==> src/rtl/sched_pkg.sv <==
// Shared types and default sizing for the round-robin process scheduler.
// Latency: n/a (declarations only).
// Backpressure: n/a.
package sched_pkg;

  typedef enum logic [1:0] {
    IDLE   = 2'd0,
    RUN    = 2'd1,
    EXPIRE = 2'd2,
    FINISH = 2'd3
  } sched_state_t;

  localparam int DEF_NUM_PROC  = 4;
  localparam int DEF_PC_WIDTH  = 32;
  localparam int DEF_Q_WIDTH   = 16;
  localparam int DEF_SLOT_SIZE = 256;

endpackage

==> src/rtl/process_scheduler_if.sv <==
// Control/status bundle between the core/OS side and the process scheduler.
// Latency: n/a (wires only); Stats_* exist only when SCHED_ACCOUNTING_EN is defined.
// Backpressure: none; Input_Wait stalls quantum counting, nothing else.
interface process_scheduler_if #(
  parameter int NUM_PROC = 4,
  parameter int PC_WIDTH = 32,
  parameter int Q_WIDTH  = 16
);
  localparam int IDX_W = $clog2(NUM_PROC);

  logic                Register_Proc;
  logic                Start;
  logic [IDX_W-1:0]    Proc_Index;
  logic [Q_WIDTH-1:0]  Quantum_Load;
  logic                Input_Wait;
  logic                Halt_Proc;
  logic [PC_WIDTH-1:0] PC_In;
  logic                Running;
  logic [IDX_W-1:0]    Current_Proc;
  logic [PC_WIDTH-1:0] Offset;
  logic [PC_WIDTH-1:0] Resume_PC;
  logic                Preempt;
  logic                Done;
  logic [IDX_W-1:0]    Next_Proc;
  logic                Next_Valid;
  logic [NUM_PROC-1:0] Alive;
`ifdef SCHED_ACCOUNTING_EN
  logic [IDX_W-1:0]    Stats_Sel;
  logic [31:0]         Stats_Count;
`endif

  modport master (
    output Register_Proc, Start, Proc_Index, Quantum_Load, Input_Wait, Halt_Proc, PC_In,
`ifdef SCHED_ACCOUNTING_EN
    output Stats_Sel,
    input  Stats_Count,
`endif
    input  Running, Current_Proc, Offset, Resume_PC, Preempt, Done, Next_Proc, Next_Valid, Alive
  );

  modport slave (
    input  Register_Proc, Start, Proc_Index, Quantum_Load, Input_Wait, Halt_Proc, PC_In,
`ifdef SCHED_ACCOUNTING_EN
    input  Stats_Sel,
    output Stats_Count,
`endif
    output Running, Current_Proc, Offset, Resume_PC, Preempt, Done, Next_Proc, Next_Valid, Alive
  );
endinterface

==> src/rtl/rr_next_alive.sv <==
// Round-robin pick of the next alive slot after cur, cur itself checked last.
// Latency: combinational.
// Backpressure: none; next_valid=0 and next_proc=0 when no slot is alive.
module rr_next_alive #(
  parameter int NUM_PROC = 4
) (
  input  logic [NUM_PROC-1:0]         alive,
  input  logic [$clog2(NUM_PROC)-1:0] cur,
  output logic [$clog2(NUM_PROC)-1:0] next_proc,
  output logic                        next_valid
);
  localparam int IDX_W = $clog2(NUM_PROC);

  // Scan farthest-first so the nearest alive slot after cur wins; i=NUM_PROC wraps to cur.
  always_comb begin
    next_proc = '0;
    for (int i = NUM_PROC; i >= 1; i--) begin
      if (alive[IDX_W'(cur + IDX_W'(i))]) next_proc = IDX_W'(cur + IDX_W'(i));
    end
  end

  assign next_valid = |alive;
endmodule

==> src/rtl/process_scheduler.sv <==
// Preemptive round-robin scheduler: context table, slot base Offset, quantum timer.
// Latency: Running/Offset one cycle after Start; Preempt Q cycles after Running (+1 per stall).
// Backpressure: Input_Wait freezes the quantum; optional SCHED_ACCOUNTING_EN adds cycle counters.
module process_scheduler
  import sched_pkg::*;
#(
  parameter int NUM_PROC  = DEF_NUM_PROC,
  parameter int PC_WIDTH  = DEF_PC_WIDTH,
  parameter int Q_WIDTH   = DEF_Q_WIDTH,
  parameter int SLOT_SIZE = DEF_SLOT_SIZE
) (
  input logic Clock,
  input logic Reset,
  process_scheduler_if.slave bus
);
  localparam int IDX_W = $clog2(NUM_PROC);

  sched_state_t        state;
  logic                running;
  logic [IDX_W-1:0]    cur;
  logic [PC_WIDTH-1:0] offset;
  logic                preempt;
  logic                done;
  logic [NUM_PROC-1:0] alive;
  logic [PC_WIDTH-1:0] saved_pc [NUM_PROC];
  logic [Q_WIDTH-1:0]  qcnt;
  logic                qen;

  function automatic logic [PC_WIDTH-1:0] base_of(input logic [IDX_W-1:0] idx);
    return PC_WIDTH'(idx) * PC_WIDTH'(SLOT_SIZE);
  endfunction

  wire start_ok  = bus.Start && (alive[bus.Proc_Index] || bus.Register_Proc);
  wire q_tick    = qen && !bus.Input_Wait;
  // cur is stable through EXPIRE, so its base equals the Offset held before the transition
  wire [PC_WIDTH-1:0] rel_pc = bus.PC_In - base_of(cur);

  // Scheduler FSM with registered status outputs and the per-slot context table.
  always_ff @(posedge Clock or posedge Reset) begin
    if (Reset) begin
      state   <= IDLE;
      running <= 1'b0;
      cur     <= '0;
      offset  <= '0;
      preempt <= 1'b0;
      done    <= 1'b0;
      alive   <= '0;
      qcnt    <= '0;
      qen     <= 1'b0;
      for (int i = 0; i < NUM_PROC; i++) saved_pc[i] <= '0;
    end else begin
      preempt <= 1'b0;
      done    <= 1'b0;
      case (state)
        IDLE: begin
          if (bus.Register_Proc) begin
            alive[bus.Proc_Index]    <= 1'b1;
            saved_pc[bus.Proc_Index] <= '0;
          end
          if (start_ok) begin
            state   <= RUN;
            running <= 1'b1;
            cur     <= bus.Proc_Index;
            offset  <= base_of(bus.Proc_Index);
            qcnt    <= bus.Quantum_Load;
            qen     <= (bus.Quantum_Load != '0);
          end
        end
        RUN: begin
          if (q_tick) qcnt <= qcnt - 1'b1;
          if (bus.Halt_Proc) begin
            state   <= FINISH;
            running <= 1'b0;
            offset  <= '0;
            done    <= 1'b1;
          end else if (q_tick && qcnt == Q_WIDTH'(1)) begin
            state   <= EXPIRE;
            running <= 1'b0;
            offset  <= '0;
            preempt <= 1'b1;
          end
        end
        EXPIRE: begin
          saved_pc[cur] <= rel_pc;
          state         <= IDLE;
        end
        FINISH: begin
          alive[cur]    <= 1'b0;
          saved_pc[cur] <= '0;
          state         <= IDLE;
        end
        default: state <= IDLE;
      endcase
    end
  end

  rr_next_alive #(.NUM_PROC(NUM_PROC)) u_next (
    .alive      (alive),
    .cur        (cur),
    .next_proc  (bus.Next_Proc),
    .next_valid (bus.Next_Valid)
  );

  assign bus.Running      = running;
  assign bus.Current_Proc = cur;
  assign bus.Offset       = offset;
  assign bus.Resume_PC    = saved_pc[cur];
  assign bus.Preempt      = preempt;
  assign bus.Done         = done;
  assign bus.Alive        = alive;

`ifdef SCHED_ACCOUNTING_EN
  logic [31:0] cycles [NUM_PROC];

  // Per-slot RUN-cycle counters, saturating; registration restarts a slot's count.
  always_ff @(posedge Clock or posedge Reset) begin
    if (Reset) begin
      for (int i = 0; i < NUM_PROC; i++) cycles[i] <= '0;
    end else if (state == IDLE && bus.Register_Proc) begin
      cycles[bus.Proc_Index] <= '0;
    end else if (state == RUN && cycles[cur] != '1) begin
      cycles[cur] <= cycles[cur] + 32'd1;
    end
  end

  assign bus.Stats_Count = cycles[bus.Stats_Sel];
`endif
endmodule

==> src/flat_wrapper.sv <==
// flat-port wrapper written by rule: the top's interface ports become plain ports
module process_scheduler_flat import sched_pkg::*;
#(
  parameter int NUM_PROC  = DEF_NUM_PROC,
  parameter int PC_WIDTH  = DEF_PC_WIDTH,
  parameter int Q_WIDTH   = DEF_Q_WIDTH,
  parameter int SLOT_SIZE = DEF_SLOT_SIZE
)
  (Clock, Reset, bus_Register_Proc, bus_Start, bus_Proc_Index, bus_Quantum_Load, bus_Input_Wait, bus_Halt_Proc, bus_PC_In, bus_Running, bus_Current_Proc, bus_Offset, bus_Resume_PC, bus_Preempt, bus_Done, bus_Next_Proc, bus_Next_Valid, bus_Alive);
  process_scheduler_if #(.NUM_PROC(NUM_PROC), .PC_WIDTH(PC_WIDTH), .Q_WIDTH(Q_WIDTH)) bus_i ();
  input logic Clock;
  input logic Reset;
  input wire logic [$bits(bus_i.Register_Proc)-1:0] bus_Register_Proc;
  input wire logic [$bits(bus_i.Start)-1:0] bus_Start;
  input wire logic [$bits(bus_i.Proc_Index)-1:0] bus_Proc_Index;
  input wire logic [$bits(bus_i.Quantum_Load)-1:0] bus_Quantum_Load;
  input wire logic [$bits(bus_i.Input_Wait)-1:0] bus_Input_Wait;
  input wire logic [$bits(bus_i.Halt_Proc)-1:0] bus_Halt_Proc;
  input wire logic [$bits(bus_i.PC_In)-1:0] bus_PC_In;
  output wire logic [$bits(bus_i.Running)-1:0] bus_Running;
  output wire logic [$bits(bus_i.Current_Proc)-1:0] bus_Current_Proc;
  output wire logic [$bits(bus_i.Offset)-1:0] bus_Offset;
  output wire logic [$bits(bus_i.Resume_PC)-1:0] bus_Resume_PC;
  output wire logic [$bits(bus_i.Preempt)-1:0] bus_Preempt;
  output wire logic [$bits(bus_i.Done)-1:0] bus_Done;
  output wire logic [$bits(bus_i.Next_Proc)-1:0] bus_Next_Proc;
  output wire logic [$bits(bus_i.Next_Valid)-1:0] bus_Next_Valid;
  output wire logic [$bits(bus_i.Alive)-1:0] bus_Alive;
  assign bus_i.Register_Proc = bus_Register_Proc;
  assign bus_i.Start = bus_Start;
  assign bus_i.Proc_Index = bus_Proc_Index;
  assign bus_i.Quantum_Load = bus_Quantum_Load;
  assign bus_i.Input_Wait = bus_Input_Wait;
  assign bus_i.Halt_Proc = bus_Halt_Proc;
  assign bus_i.PC_In = bus_PC_In;
  assign bus_Running = bus_i.Running;
  assign bus_Current_Proc = bus_i.Current_Proc;
  assign bus_Offset = bus_i.Offset;
  assign bus_Resume_PC = bus_i.Resume_PC;
  assign bus_Preempt = bus_i.Preempt;
  assign bus_Done = bus_i.Done;
  assign bus_Next_Proc = bus_i.Next_Proc;
  assign bus_Next_Valid = bus_i.Next_Valid;
  assign bus_Alive = bus_i.Alive;
  process_scheduler #(.NUM_PROC(NUM_PROC), .PC_WIDTH(PC_WIDTH), .Q_WIDTH(Q_WIDTH), .SLOT_SIZE(SLOT_SIZE)) u_core (.Clock(Clock), .Reset(Reset), .bus(bus_i));
endmodule
==> config.mk <==
export PLATFORM = asap7
export DESIGN_NAME = process_scheduler_flat
export DESIGN_NICKNAME = d
export VERILOG_FILES = /design/src/rtl/sched_pkg.sv /design/src/rtl/process_scheduler_if.sv /design/src/rtl/rr_next_alive.sv /design/src/rtl/process_scheduler.sv /design/src/flat_wrapper.sv
export SDC_FILE = /design/constraint.sdc
export NUM_CORES = 1
export LEC_CHECK = 0
export ABC_AREA = 1
export BUFFER_PORTS_ARGS = -buffer_cell BUFx4_ASAP7_75t_R
export CAP_MARGIN = 20
export CORE_MARGIN = 1
export CORE_UTILIZATION = 30
export CORNER = BC
export DETAILED_ROUTE_END_ITERATION = 6
export PLACE_DENSITY = 0.55
export SYNTH_ARGS = -nofsm -noshare
export SYNTH_HDL_FRONTEND = slang
export SYNTH_HIERARCHICAL = 1
export SYNTH_MINIMUM_KEEP_SIZE = 0
export SYNTH_SLANG_ARGS = --single-unit
==> constraint.sdc <==
# times in ps, capacitances in fF
create_clock -name Clock -period 370 [get_ports Clock]
set_clock_uncertainty 10 [all_clocks]
set_input_delay 37 -clock Clock [delete_from_list [all_inputs] [get_ports Clock]]
set_output_delay 37 -clock Clock [all_outputs]
set_load 5 [all_outputs]
# After elaboration in Yosys (flattened, before gate mapping)

Index checks and enable logic that the tools add are counted.

Logic and storage cells: 118
Flip-flop bits (word level): 188
Output and inout port bits: 76
Bits in read-only memories: 0
RAM bits: 0
Memories kept: 0
Input bits: 56
Bits in latches: 0

Bitwise operators: 9
Multiplexer cells: 50
Magnitude comparators: 11
Eq/ne operators: 8
Reduce and logical (&&, ||, !) cells: 22
Multiply operators: 0
Add/subtract/negate cells: 5
Divide/modulo/power cells: 0
Shift-type cells: 0

Operators with widths:

| operator                                            | number |
|---|---|
| one-hot mux 128 bit (3 select lines)                | 1 |
| AND 128 bit                                         | 2 |
| inverter 128 bit                                    | 2 |
| 2-to-1 mux 32 bit                                   | 7 |
| bitwise mux 128 bit                                 | 1 |
| demux 32 bit (select 2 bit)                         | 2 |
| 2-to-1 mux 128 bit                                  | 1 |
| binary-select mux 32 bit (select 2 bit)             | 1 |
| one-hot mux 32 bit (2 select lines)                 | 1 |
| 2-to-1 mux 16 bit                                   | 2 |
| one-hot mux 16 bit (2 select lines)                 | 1 |
| subtractor 32 x 10 -> 32 bit                        | 1 |
| == test 16 x 1 -> 1 bit (second input constant)     | 1 |
| nonzero test 16 bit                                 | 1 |
| subtractor 16 x 1 -> 16 bit (second input constant) | 1 |
| < comparator 2 x 3 -> 1 bit (second input constant) | 5 |
| 2-to-1 mux 1 bit                                    | 15 |
| 2-to-1 mux 2 bit                                    | 7 |
| binary-select mux 1 bit (select 2 bit)              | 5 |
| one-hot mux 4 bit (2 select lines)                  | 1 |
| AND reduction 2 bit                                 | 4 |
| logical AND 1 bit                                   | 7 |
| >= comparator 3 bit (second input constant)         | 2 |
| < comparator 3 x 1 -> 1 bit (second input constant) | 2 |
| 24 further kinds                                    | 32 |

# Depth between registers and ports, before layout

Gate-level depths: netlist of the first run.

Word-level depth: 9
Mapped depth: 12
Depth with buffers taken out: 10

# Modules after synthesis

The synthesis of the first run kept the hierarchy.

By module, submodules not included:

| module            | area each (um^2) | seq. area each (um^2) | instances | cells each |
|---|---|---|---|---|
| process_scheduler | 131.541          | 59.895                | 1         | 892 |
| rr_next_alive     | 4.272            | 0.000                 | 1         | 42 |

# Worst setup path after synthesis of the first run

OpenSTA, ideal clock, no wires.

Kind: reg2reg
Start: register u_core.cur[0], in the netlist u_core/bus.Current_Proc[0]
End: register u_core/saved_pc[26] (netlist bit)
Stages on the path, launching flop included: 10
Arrival: 231.8 ps
Period minus slack after synthesis: 257.2 ps
Slack: 112.8 ps
Path buffers: 0
Library setup time: 15.4 ps
Data required time: 344.6 ps
Cells stage by stage: DFFASRHQNx1 -> INVx3 -> NAND2x1 -> FAx1 -> AND3x1 -> NAND2x1 -> NOR2x1 -> NAND2x1 -> XOR2x2 -> OAI21x1

Cells in the longest elaborated chain, start to end: 8
Elaborated cells between the ends (all ways): 11
Classes of those cells: add/sub (1); order compare (2); mux (4); bitwise (3); reduce/logical (1)

Ends and longest elaborated chain:

| element                                                              | RTL line                | text |
|---|---|---|
| start: declaration                                                   | process_scheduler.sv:20 | `logic [IDX_W-1:0] cur;` |
| start signal: assignment                                             | process_scheduler.sv:63 | `cur <= bus.Proc_Index;` |
| branches (longest 7 deep; another with subtractor 32 x 10 -> 32 bit) | n/a                     |  |
| one-hot mux 128 bit (3 select lines) (*)                             | process_scheduler.sv:54 | `case (state)` |
| end signal: indexed assignment                                       | process_scheduler.sv:84 | `saved_pc[cur] <= rel_pc;` |
| end: declaration                                                     | process_scheduler.sv:25 | `logic [PC_WIDTH-1:0] saved_pc [NUM_PROC];` |

Mark *: on every way between the ends.
A chain may end at the register's enable or synchronous reset.

# Worst setup path after layout of the first run

Start: register u_core.cur[1], in the netlist u_core/bus.Current_Proc[1]
End: output bus_Resume_PC[23]

Cells in the longest elaborated chain, start to end: 4

Ends and longest elaborated chain:

| element                                              | RTL line                 | text |
|---|---|---|
| inverter 2 -> 3 bit (implied by the code)            | process_scheduler.sv:107 | `assign bus.Resume_PC = saved_pc[cur];` |
| binary-select mux 32 bit (select 2 bit)              | process_scheduler.sv:107 |  |
| 2-to-1 mux 32 bit (implied by the code) (2 in a row) | process_scheduler.sv:107 |  |
| end: declaration                                     | flat_wrapper.sv:23       | `output wire logic [$bits(bus_i.Resume_PC)-1:0] bus_Resume_PC;` |

No other way between the ends. The select of a mux whose other input is x is not followed.

==> results of run 1 <==
==> cell families after synthesis <==
family | count (synthesis) | synth area share
AO/OA/AOI/OAI | 285 | 0.262
flip-flops | 158 | 0.441
AND/OR/NAND/NOR | 226 | 0.162
buffers and inverters | 239 | 0.105
other | 2 | 0.000644
adder cells (fa/ha/maj) | 1 | 0.00150
XOR/XNOR | 23 | 0.0273
==> cell type report <==
class | count | area share
clock buffer | 18 | 0.0219
clock inverter | 14 | 0.0155
inverter | 167 | 0.0482
multi-input combinational | 535 | 0.374
sequential | 158 | 0.364
tap | 156 | 0.0277
tie | 188 | 0.0500
timing repair buffer | 176 | 0.0980
==> per-stage QoR <==
stage	power, mW	hold slack, ps	util	setup WS [ps]
floorplan	2.84	22.1	-	26.5
global placement	3.21	27.5	0.344	66.3
detailed placement	3.22	27.7	0.344	63.3
CTS	3.84	0.127	0.368	12.3
global route	3.96	0.119	0.368	4.38
finish	3.82	3.86	0.368	16.4
==> flip-flops by register name (all words and copies together) (netlist names) <==
name                     count
u_core/bus.Alive             4
u_core/bus.Current_Proc      2
u_core/bus.Done              1
u_core/bus.Offset            2
u_core/bus.Preempt           1
u_core/bus.Running           1
u_core/qcnt                 16
u_core/qen                   1
u_core/saved_pc            128
u_core/state                 2
==> timing repair <==
action | in CTS | in global routing
hold buffers | 60 | 0
endpoints found under the hold margin | 129 | 0
setup buffers | 1 | 0
setup endpoints to repair | 12 | 0
==> routing by layer <==
layer	up-vias	wire (um)	track usage
M5	0	97	0.0195
M7	-	0	0
M4	100	292	0.0189
M3	565	1640	0.151
M2	5646	1340	0.183
M1	3568	-	-
M6	0	0	0
==> power breakdown <==
group,internal [mW],switching [mW]
combinational,0.794,1.24
sequential,0.967,0.216
clock,0.304,0.302
total,2.07,1.75
==> worst max-delay path by stage <==
stage	startpoint	to	slack, ps
2_1_floorplan	Reset	u_core/bus.Alive[0]$_DFFE_PP0P_	27
3_3_place_gp	u_core/bus.Current_Proc[0]$_DFFE_PP0P_	u_core/saved_pc[60]$_DFFE_PP0P_	66
3_5_place_dp	u_core/bus.Current_Proc[0]$_DFFE_PP0P_	u_core/saved_pc[60]$_DFFE_PP0P_	63
4_1_cts	u_core/bus.Current_Proc[1]$_DFFE_PP0P_	bus_Resume_PC[9]	12
5_1_grt	u_core/bus.Current_Proc[1]$_DFFE_PP0P_	bus_Resume_PC[20]	4
6_report	u_core/bus.Current_Proc[1]$_DFFE_PP0P_	bus_Resume_PC[23]	16
==> tightest hold or removal path: stages <==
cell and delay (ps):
BUFx2_ASAP7_75t_R 11, BUFx4_ASAP7_75t_R 21, NAND2x1_ASAP7_75t_R 14, OAI21x1_ASAP7_75t_R 6
==> layout by cell type (no fill, tap or decap), types with 9 or more instances in the layout <==
master                   instances
NAND2x1_ASAP7_75t_R             83
NAND2x2_ASAP7_75t_R             10
BUFx4_ASAP7_75t_R              102
OA21x2_ASAP7_75t_R               9
BUFx10_ASAP7_75t_R              16
OR4x1_ASAP7_75t_R               12
INVx3_ASAP7_75t_R               10
TIEHIx1_ASAP7_75t_R            158
TIELOx1_ASAP7_75t_R             30
AO21x1_ASAP7_75t_R              21
OAI22x1_ASAP7_75t_R             71
AND3x1_ASAP7_75t_R              24
NOR2x1_ASAP7_75t_R              47
AO221x1_ASAP7_75t_R             32
NOR2x2_ASAP7_75t_R               9
INVx1_ASAP7_75t_R              147
XOR2x2_ASAP7_75t_R              15
AO32x1_ASAP7_75t_R              31
DFFASRHQNx1_ASAP7_75t_R        158
AOI21x1_ASAP7_75t_R             12
OAI21x1_ASAP7_75t_R             81
BUFx3_ASAP7_75t_R               13
BUFx2_ASAP7_75t_R               60
AO22x1_ASAP7_75t_R              19
AND2x2_ASAP7_75t_R              21
AO21x2_ASAP7_75t_R               9
==> results.txt, run 1 <==
----------------------------------------------------
[Die]
  Row count ... 78
  Chip height ... 23.3 um
  Floorplan core area ... 447 um2
  I/O pins ... 132
  Initial cell density of the core ... 0.304
  Die width ... 23.3 um
  Area of the die ... 542 um2

[Logic synthesis]
  Warning count from the yosys run ... 34
  Area fraction of the dominant cell type after synthesis ... 0.441
  Mean area per synthesized cell ... 0.145 um2
  Ranking of synthesized cells by instance count ... DFFASRHQNx1_ASAP7_75t_R, INVx1_ASAP7_75t_R, NAND2x1_ASAP7_75t_R
  Post-Syn Area ... 136 um2
  Leading cell types by total area after synthesis ... DFFASRHQNx1_ASAP7_75t_R, OAI22x1_ASAP7_75t_R, OAI21x1_ASAP7_75t_R
  Sequential cell area fraction in the yosys report ... 0.441
  Library cell with the highest instance count after synthesis ... DFFASRHQNx1_ASAP7_75t_R
  Number of distinct library cells after synthesis ... 40
  Cell count after synthesis ... 934
  Post-synth top area cell ... DFFASRHQNx1_ASAP7_75t_R
  Post-synthesis register bit count ... 158
  Async set or reset register ratio after synthesis ... 1.00
  Synth Flop Type ... DFFASRHQNx1_ASAP7_75t_R

[Outcome]
  Status ... complete, no violations

[Critical path]
  Critical setup path kind ... flop to output pin
  Number of gates on the worst path with buffers counted ... 6
  Cell family contributing the most delay on the critical path ... buffers and inverters
  Crit path cell chain ... NOR2x2 -> INVx3 -> BUFx3 -> OAI22x1 -> AO221x1 -> BUFx4
  Worst endpoint required time ... 323 ps
  Crit-path max FO ... 18
  Arr. time, crit path ... 307 ps
  Startpoint of the worst register-to-register path ... u_core/state[0]$_DFFE_PP0P_
  Kind of capture point of the worst setup path ... output pin
  Worst path bufs/invs ... 3
  Worst-case reg-to-reg path depth ... 8
  Largest stage delay on the critical path ... 70 ps
  Endpoint of the worst-slack reg-to-reg timing path ... u_core/saved_pc[60]$_DFFE_PP0P_
  Sort of element at the start of the critical path ... flop
  Slack of the worst reg-to-reg path ... 67 ps
  Cell type of the slowest stage on the worst timing path ... DFFASRHQNx1_ASAP7_75t_R

[Place]
  Detail Placement HPWL ... 2360 um
  Count of buffers from port buffering ... 101
  Post-place instance area ... 154 um2
  Weighted congestion at the end of routability-driven global placement ... 0.557
  Total placed cells including tap cells ... 1319

[Detailed routing]
  Number of DRC markers in iteration 0 ... 234
  Post-route antenna net violation count ... 0
  Vias per Instance ... 7.00
  Total number of vias ... 9879
  Count of TritonRoute iterations in the first routing pass ... 4
  Total Routed Length ... 3370 um
  Remaining design rule violation count ... 0
  Detail-routed net length per standard cell ... 2.39 um

[Final layout]
  Number of inserted diodes ... 0
  Area growth syn-to-layout ... 21.0%
  Area taken by flip-flops and latches ... 59.9 um2
  Multi-input combinational cell area ... 61.5 um2
  Layout filler cell count ... 2158
  Number of nets in the finished design ... 1300
  Layout cell share with drive strength beyond 1 ... 0.249
  Post-Layout Inst Area ... 164 um2
  Count of non-filler cells in the finished layout ... 1412

[Global routing]
  GRT Util Overall ... 0.0762
  Sum of overflow across all layers after global routing ... 0
  Global-route wire length before repair ... 5140 um
  Largest net degree at the start of global routing ... 59
  Number of global-route vias before repair ... 9115

[STA]
  Fmax ... 2830 MHz
  Worst-case headroom to the max-slew limit ... 0.529
  Sum of negative setup slack ... 0 ps
  Final critical delay including setup and external delays ... 354 ps
  Share of the cycle needed by the critical path after routing ... 0.956
  Total count of max-transition violations in the final report ... 0
  Number of failing hold endpoints at the final stage ... 0
  Setup repair after global routing missed its margin ... false
  Slew at the pin closest to its max-slew limit ... 151 ps
  Count of endpoints failing setup in the final report ... 0

[Worst hold path]
  WHS Endpoint ... u_core/bus.Current_Proc[0]$_DFFE_PP0P_
  Tightest Hold Check Type ... primary input to flop
  Launch instance of the worst min-delay path ... bus_Proc_Index[0]
  Hold path depth ... 4

[Clock tree]
  Post-CTS Resized ... 0
  Max Buffers Root-to-Sink ... 2
  Sink Count ... 158
  Clock transition at the registers of the reported paths ... 13 ps
  Insertion delay of the later-clocked pin in the worst-skew pair ... 64 ps
  Buffer cell driving the clock tree root ... BUFx4_ASAP7_75t_R
  Number of buffers created by CTS ... 17
  TritonCTS clock tree ... built
  CTS H-tree lvls ... 4

[Flow run]
  Max capacitance violation total ... 0

[Pwr]
  Power density relative to cell area ... 23200 nW/um2
  Worst VDD drop ... 0.00634 V
  Leakage dissipation ... 74.6 nW

----------------------------------------------------
(Power assumes the default switching activity.)
==> run 2: changes to the inputs <==
Settings changed: MAX_ROUTING_LAYER set to M5.
==> run 2 against run 1 <==
Net effect: hold slack worse by 0.38 ps; utilization shrank 0.17 points; worst setup slack improved by 6.5 ps; final cell count rose by 0.21%; global-route usage up 2.3 points; fmax up 1.9%; total power is 0.32% lower; cell area down 0.47%; first-iteration DRC count increased by 0.85%; sequential share of layout area rose by 0.17 points; routed wire length increased by 0.18%; combinational power is essentially flat; critical endpoint unchanged.
==> results.txt, run 2 (synthesis gave the netlist of run 1 again) <==
----------------------------------------------------
[STA]
  Number of failing hold endpoints at the final stage ... 0
  Post-route worst setup slack ... 23.0 ps
  Worst-case headroom to the max-slew limit ... 0.558
  Final hold slack ... 3.48 ps
  Share of the cycle needed by the critical path after routing ... 0.938
  Setup repair after global routing missed its margin ... false
  Sum of negative setup slack ... 0 ps
  Count of endpoints failing setup in the final report ... 0
  Total count of max-transition violations in the final report ... 0
  Fmax ... 2880 MHz
  Slew at the pin closest to its max-slew limit ... 141 ps
  Final critical delay including setup and external delays ... 347 ps

[Final layout]
  Register name with the most flops ... u_core/saved_pc
  Layout cell share with drive strength beyond 1 ... 0.251
  Most used cells in the layout excluding fill and tap cells ... DFFASRHQNx1_ASAP7_75t_R, TIEHIx1_ASAP7_75t_R, INVx1_ASAP7_75t_R, BUFx4_ASAP7_75t_R, NAND2x1_ASAP7_75t_R
  Count of non-filler cells in the finished layout ... 1415
  Number of nets in the finished design ... 1303
  Layout filler cell count ... 2162
  Max reg flops ... 128
  Area growth syn-to-layout ... 20.5%
  Number of inserted diodes ... 0
  Post-Layout Inst Area ... 164 um2
  Area taken by flip-flops and latches ... 59.9 um2
  Post-layout utilization of the core ... 0.366
  Multi-input combinational cell area ... 61.5 um2

[Outcome]
  Status ... complete, no violations

[Flow run]
  Max capacitance violation total ... 0

[Critical path]
  Kind of capture point of the worst setup path ... output pin
  Cell family contributing the most delay on the critical path ... buffers and inverters
  Cell type of the slowest stage on the worst timing path ... DFFASRHQNx1_ASAP7_75t_R
  Startpoint of the worst register-to-register path ... u_core/state[0]$_DFFE_PP0P_
  Arr. time, crit path ... 300 ps
  Most Frequent Cell on Critical Path ... INVx3_ASAP7_75t_R
  Slack of the worst reg-to-reg path ... 65 ps
  Crit-path max FO ... 18
  Largest stage delay on the critical path ... 48 ps
  Worst endpoint required time ... 323 ps
  Critical setup path kind ... flop to output pin
  Endpoint of the worst-slack reg-to-reg timing path ... u_core/saved_pc[81]$_DFFE_PP0P_
  Worst path bufs/invs ... 4
  Crit path cell chain ... INVx3 -> NOR2x2 -> INVx3 -> BUFx3 -> OAI22x1 -> AO221x1 -> BUFx4
  Sort of element at the start of the critical path ... flop
  Worst-case reg-to-reg path depth ... 6

[Clock tree]
  TritonCTS clock tree ... built
  Clock transition at the registers of the reported paths ... 13 ps
  CTS H-tree lvls ... 4
  Number of buffers created by CTS ... 17
  Sink Count ... 158
  Buffer cell driving the clock tree root ... BUFx4_ASAP7_75t_R
  Max Buffers Root-to-Sink ... 2
  Insertion delay of the later-clocked pin in the worst-skew pair ... 64 ps

[Place]
  Post-Place Setup Slack ... 63.0 ps
  Count of buffers from port buffering ... 101
  Weighted congestion at the end of routability-driven global placement ... 0.609
  Total placed cells including tap cells ... 1319
  Post-place instance area ... 154 um2
  Detail Placement HPWL ... 2360 um

[Global routing]
  Global-route wire length before repair ... 5110 um
  M4 track utilization from global routing ... 0.0180
  M3 Track Usage GR ... 0.150
  Largest net degree at the start of global routing ... 59
  Sum of overflow across all layers after global routing ... 0
  GRT M2 Usage ... 0.182
  Number of global-route vias before repair ... 9102
  GRT busiest layer ... M2
  GRT Util Overall ... 0.0988

[Worst hold path]
  WHS Endpoint ... u_core/bus.Done$_DFF_PP0_
  Hold path depth ... 4
  Tightest Hold Check Type ... primary input to flop
  Launch instance of the worst min-delay path ... bus_Halt_Proc

[Die]
  Die width ... 23.3 um
  Row count ... 78
  Initial cell density of the core ... 0.304
  Chip height ... 23.3 um
  Floorplan core area ... 447 um2
  I/O pins ... 132
  Area of the die ... 542 um2

[Detailed routing]
  Total number of vias ... 9889
  Number of DRC markers in iteration 0 ... 236
  Total Routed Length ... 3380 um
  Vias per Instance ... 6.99
  Post-route antenna net violation count ... 0
  Count of TritonRoute iterations in the first routing pass ... 4
  Remaining design rule violation count ... 0
  Detail-routed net length per standard cell ... 2.39 um

[Pwr]
  Leakage dissipation ... 74.7 nW
  Worst VDD drop ... 0.00588 V
  Power density relative to cell area ... 23300 nW/um2
  Power after layout ... 3.81 mW

----------------------------------------------------
==> run 2: cell count changes in the layout (fill, tap and decap cells not counted) <==
cell                      previous run  this run
INVx3_ASAP7_75t_R                   10        12
CKINVDCx5p33_ASAP7_75t_R             1         0
INVx4_ASAP7_75t_R                    6         7
BUFx3_ASAP7_75t_R                   13        16
INVx5_ASAP7_75t_R                    5         6
CKINVDCx6p67_ASAP7_75t_R             4         1
==> run 2: area by class of cell <==
class,count,share of cell area
clock buffers,18,0.0220
tie cells,188,0.0503
inverters,167,0.0484
flip-flops and latches,158,0.366
clock inverters,14,0.00927
repair buffers,179,0.100
multi-input cells,535,0.376
well taps,156,0.0278
==> run 2: worst max path at each step <==
stage,from,endpoint,slack [ps],depth (start not counted)
detailed placement,u_core/bus.Current_Proc[0]$_DFFE_PP0P_,u_core/saved_pc[61]$_DFFE_PP0P_,63,8
CTS,u_core/bus.Current_Proc[1]$_DFFE_PP0P_,bus_Resume_PC[9],11,6
global placement,u_core/bus.Current_Proc[0]$_DFFE_PP0P_,u_core/saved_pc[61]$_DFFE_PP0P_,66,8
finish,u_core/bus.Current_Proc[0]$_DFFE_PP0P_,bus_Resume_PC[23],23,7
floorplan,Reset,u_core/bus.Alive[0]$_DFFE_PP0P_,27,1
global route,u_core/bus.Current_Proc[0]$_DFFE_PP0P_,bus_Resume_PC[9],9,7
==> run 2: report_power, final <==
| group | switching [mW] | internal, mW | total [mW] |
|---|---|---|---|
| logic | 1.24 | 0.801 | 2.04 |
| clock network | 0.287 | 0.299 | 0.586 |
| registers | 0.212 | 0.967 | 1.18 |
| total | 1.74 | 2.07 | 3.81 |
==> run 2: per-layer routing <==
layer	wire length [um]	share of wire
M2	1380	0.41
M3	1620	0.48
M4	272	0.080
M5	110	0.033
M6	0	0
M7	0	0
==> run 2: tightest hold or removal path, stage by stage <==
cell                delay [ps]
BUFx2_ASAP7_75t_R           10
BUFx4_ASAP7_75t_R           18
BUFx2_ASAP7_75t_R           13
AND3x1_ASAP7_75t_R          11
==> run 2: timing repair <==
item                       4_1_cts  5_1_grt
hold endpoints to repair       116        4
setup buffers                    1        3
setup endpoints to repair       12        6
resized for setup                0        0
hold buffers                    58        2
==> run 3: changes to the inputs <==
Settings changed: CORE_UTILIZATION 30 to 40, PLACE_DENSITY 0.55 to 0.66.
==> run 3 against run 2 <==
Net effect: critical path depth stayed put; non-clock buffer count is 4 lower; clock power is 3.6% higher; largest cell class unchanged; highest routed layer unchanged.
==> results.txt, run 3 (synthesis gave the netlist of run 1 again) <==
----------------------------------------------------
[Outcome]
  Status ... complete, no violations

[Clock tree]
  Post-CTS setup repair buffer count ... 0
  Clock transition at the registers of the reported paths ... 13 ps
  Insertion delay of the later-clocked pin in the worst-skew pair ... 65 ps
  TritonCTS clock tree ... built
  Post-CTS Resized ... 0
  Number of buffers created by CTS ... 17
  Sink Count ... 158
  CTS H-tree lvls ... 4
  Max Buffers Root-to-Sink ... 2
  Buffer cell driving the clock tree root ... BUFx4_ASAP7_75t_R

[Detailed routing]
  Number of DRC markers in iteration 0 ... 280
  Total number of vias ... 9650
  Remaining design rule violation count ... 0
  Detail-routed net length per standard cell ... 2.18 um
  Vias per Instance ... 6.95
  M3 WL ... 1500 um
  Post-route antenna net violation count ... 0
  Total Routed Length ... 3030 um
  M2 WL ... 1150 um
  Uppermost layer routed ... M5
  Count of TritonRoute iterations in the first routing pass ... 4
  Wire length on M4 ... 289 um

[Pwr]
  Leakage dissipation ... 74.6 nW
  Power density relative to cell area ... 23300 nW/um2
  Worst VDD drop ... 0.00654 V
  Power after layout ... 3.80 mW

[Place]
  Total placed cells including tap cells ... 1299
  Count of buffers from port buffering ... 101
  Weighted congestion at the end of routability-driven global placement ... 0.616
  Post-Place Setup Slack ... 77.3 ps
  Detail Placement HPWL ... 2160 um

[Die]
  I/O pins ... 132
  Floorplan core area ... 332 um2
  Chip height ... 20.4 um
  Area of the die ... 417 um2
  Die width ... 20.4 um
  Initial cell density of the core ... 0.409
  Row count ... 67

[Critical path]
  Sort of element at the start of the critical path ... flop
  Kind of capture point of the worst setup path ... output pin
  Arr. time, crit path ... 288 ps
  Cell family contributing the most delay on the critical path ... buffers and inverters
  Crit-path max FO ... 11
  Worst endpoint required time ... 323 ps
  Crit path cell chain ... INVx3 -> NOR2x2 -> INVx3 -> BUFx3 -> OAI22x1 -> AO221x1 -> BUFx4
  Largest stage delay on the critical path ... 63 ps
  Cell type of the slowest stage on the worst timing path ... DFFASRHQNx1_ASAP7_75t_R
  Worst path bufs/invs ... 4
  Most Frequent Cell on Critical Path ... INVx3_ASAP7_75t_R
  Critical setup path kind ... flop to output pin

[Global routing]
  Largest net degree at the start of global routing ... 62
  Global-route wire length before repair ... 4720 um
  Sum of overflow across all layers after global routing ... 0
  GRT Util Overall ... 0.116
  Number of global-route vias before repair ... 9017

[STA]
  Worst-case headroom to the max-slew limit ... 0.550
  Sum of negative setup slack ... 0 ps
  Post-route worst setup slack ... 34.7 ps
  Fmax ... 2980 MHz
  Count of endpoints failing setup in the final report ... 0
  Setup repair after global routing missed its margin ... false
  Share of the cycle needed by the critical path after routing ... 0.906
  Final critical delay including setup and external delays ... 335 ps
  Total count of max-transition violations in the final report ... 0
  Number of failing hold endpoints at the final stage ... 0
  Slew at the pin closest to its max-slew limit ... 144 ps

[Final layout]
  Most used cells in the layout excluding fill and tap cells ... DFFASRHQNx1_ASAP7_75t_R, TIEHIx1_ASAP7_75t_R, INVx1_ASAP7_75t_R, BUFx4_ASAP7_75t_R, NAND2x1_ASAP7_75t_R
  Register name with the most flops ... u_core/saved_pc
  Number of nets in the finished design ... 1299
  Count of non-filler cells in the finished layout ... 1389
  Number of inserted diodes ... 0
  Area growth syn-to-layout ... 20.1%
  Layout cell share with drive strength beyond 1 ... 0.249
  Layout filler cell count ... 1734
  Max reg flops ... 128

[Flow run]
  Max capacitance violation total ... 0

[Worst hold path]
  Tightest Hold Check Type ... primary input to flop

----------------------------------------------------
==> run 3: cell types whose count changed in the layout (fill, tap and decap cells not counted), sizes merged <==
cell	before	now
INV	180	177
BUF	197	195
CKINVDC	1	2
==> run 3: metal layers <==
metal	GRT usage	vias to the layer above
M1	-	3568
M2	0.212	5419
M3	0.182	569
M4	0.0224	94
M5	0.0200	0
M6	-	0
M7	-	-
==> run 3: what timing repair did <==
| item | CTS | global route |
|---|---|---|
| hold buffers | 52 | 6 |
| setup endpoints to repair | 0 | 0 |
| endpoints found under the hold margin | 112 | 17 |
==> run 3: worst paths after layout <==
| check | start | end | slack, ps | cells past startpoint |
|---|---|---|---|---|
| max in group asynchronous | Reset | u_core/saved_pc[95]$_DFFE_PP0P_ | 244 | 4 |
| hold / removal | bus_Proc_Index[1] | u_core/bus.Offset[9]$_DFFE_PP0P_ | 2 | 4 |
| min in group asynchronous | Reset | u_core/saved_pc[121]$_DFFE_PP0P_ | 7 | 3 |
| setup reg to reg | u_core/state[1]$_DFFE_PP0P_ | u_core/saved_pc[92]$_DFFE_PP0P_ | 72 | 7 |
| setup / recovery | u_core/bus.Current_Proc[0]$_DFFE_PP0P_ | bus_Resume_PC[15] | 35 | 7 |
| hold reg to reg | u_core/saved_pc[75]$_DFFE_PP0P_ | u_core/saved_pc[75]$_DFFE_PP0P_ | 28 | 1 |
==> run 3: layout make-up <==
| cell class | instances | area [um2] | share of cell area |
|---|---|---|---|
| inverters | 167 | 7.92 | 0.0485 |
| tie cells | 188 | 8.22 | 0.0504 |
| repair buffers | 175 | 16.1 | 0.0984 |
| well taps | 134 | 3.91 | 0.0240 |
| clock buffers | 20 | 3.95 | 0.0242 |
| clock inverters | 12 | 1.62 | 0.00992 |
| flip-flops and latches | 158 | 59.9 | 0.367 |
| multi-input cells | 535 | 61.5 | 0.377 |
==> run 3: worst register-to-register path: cells and delay by family (launching register included) <==
family,cells,stage delay (ps)
buf+inv,2,39
compound gates,1,9
flops,1,81
simple gates,4,151
==> run 3: through the flow <==
stage | utilization | cell area, um2 | hold slack [ps]
3_3_place_gp | 0.462 | 153 | 27.4
6_report | 0.491 | 163 | 1.87
5_1_grt | 0.491 | 163 | 0.0498
3_5_place_dp | 0.462 | 153 | 27.8
2_1_floorplan | - | 144 | 22.1
4_1_cts | 0.490 | 163 | 0.0782
==> run 3: report_power, final <==
part	internal, mW	total [mW]	switching (mW)	leakage (nW)
logic	0.793	2.01	1.21	53.0
registers	0.967	1.18	0.214	17.0
clock network	0.322	0.607	0.285	4.68
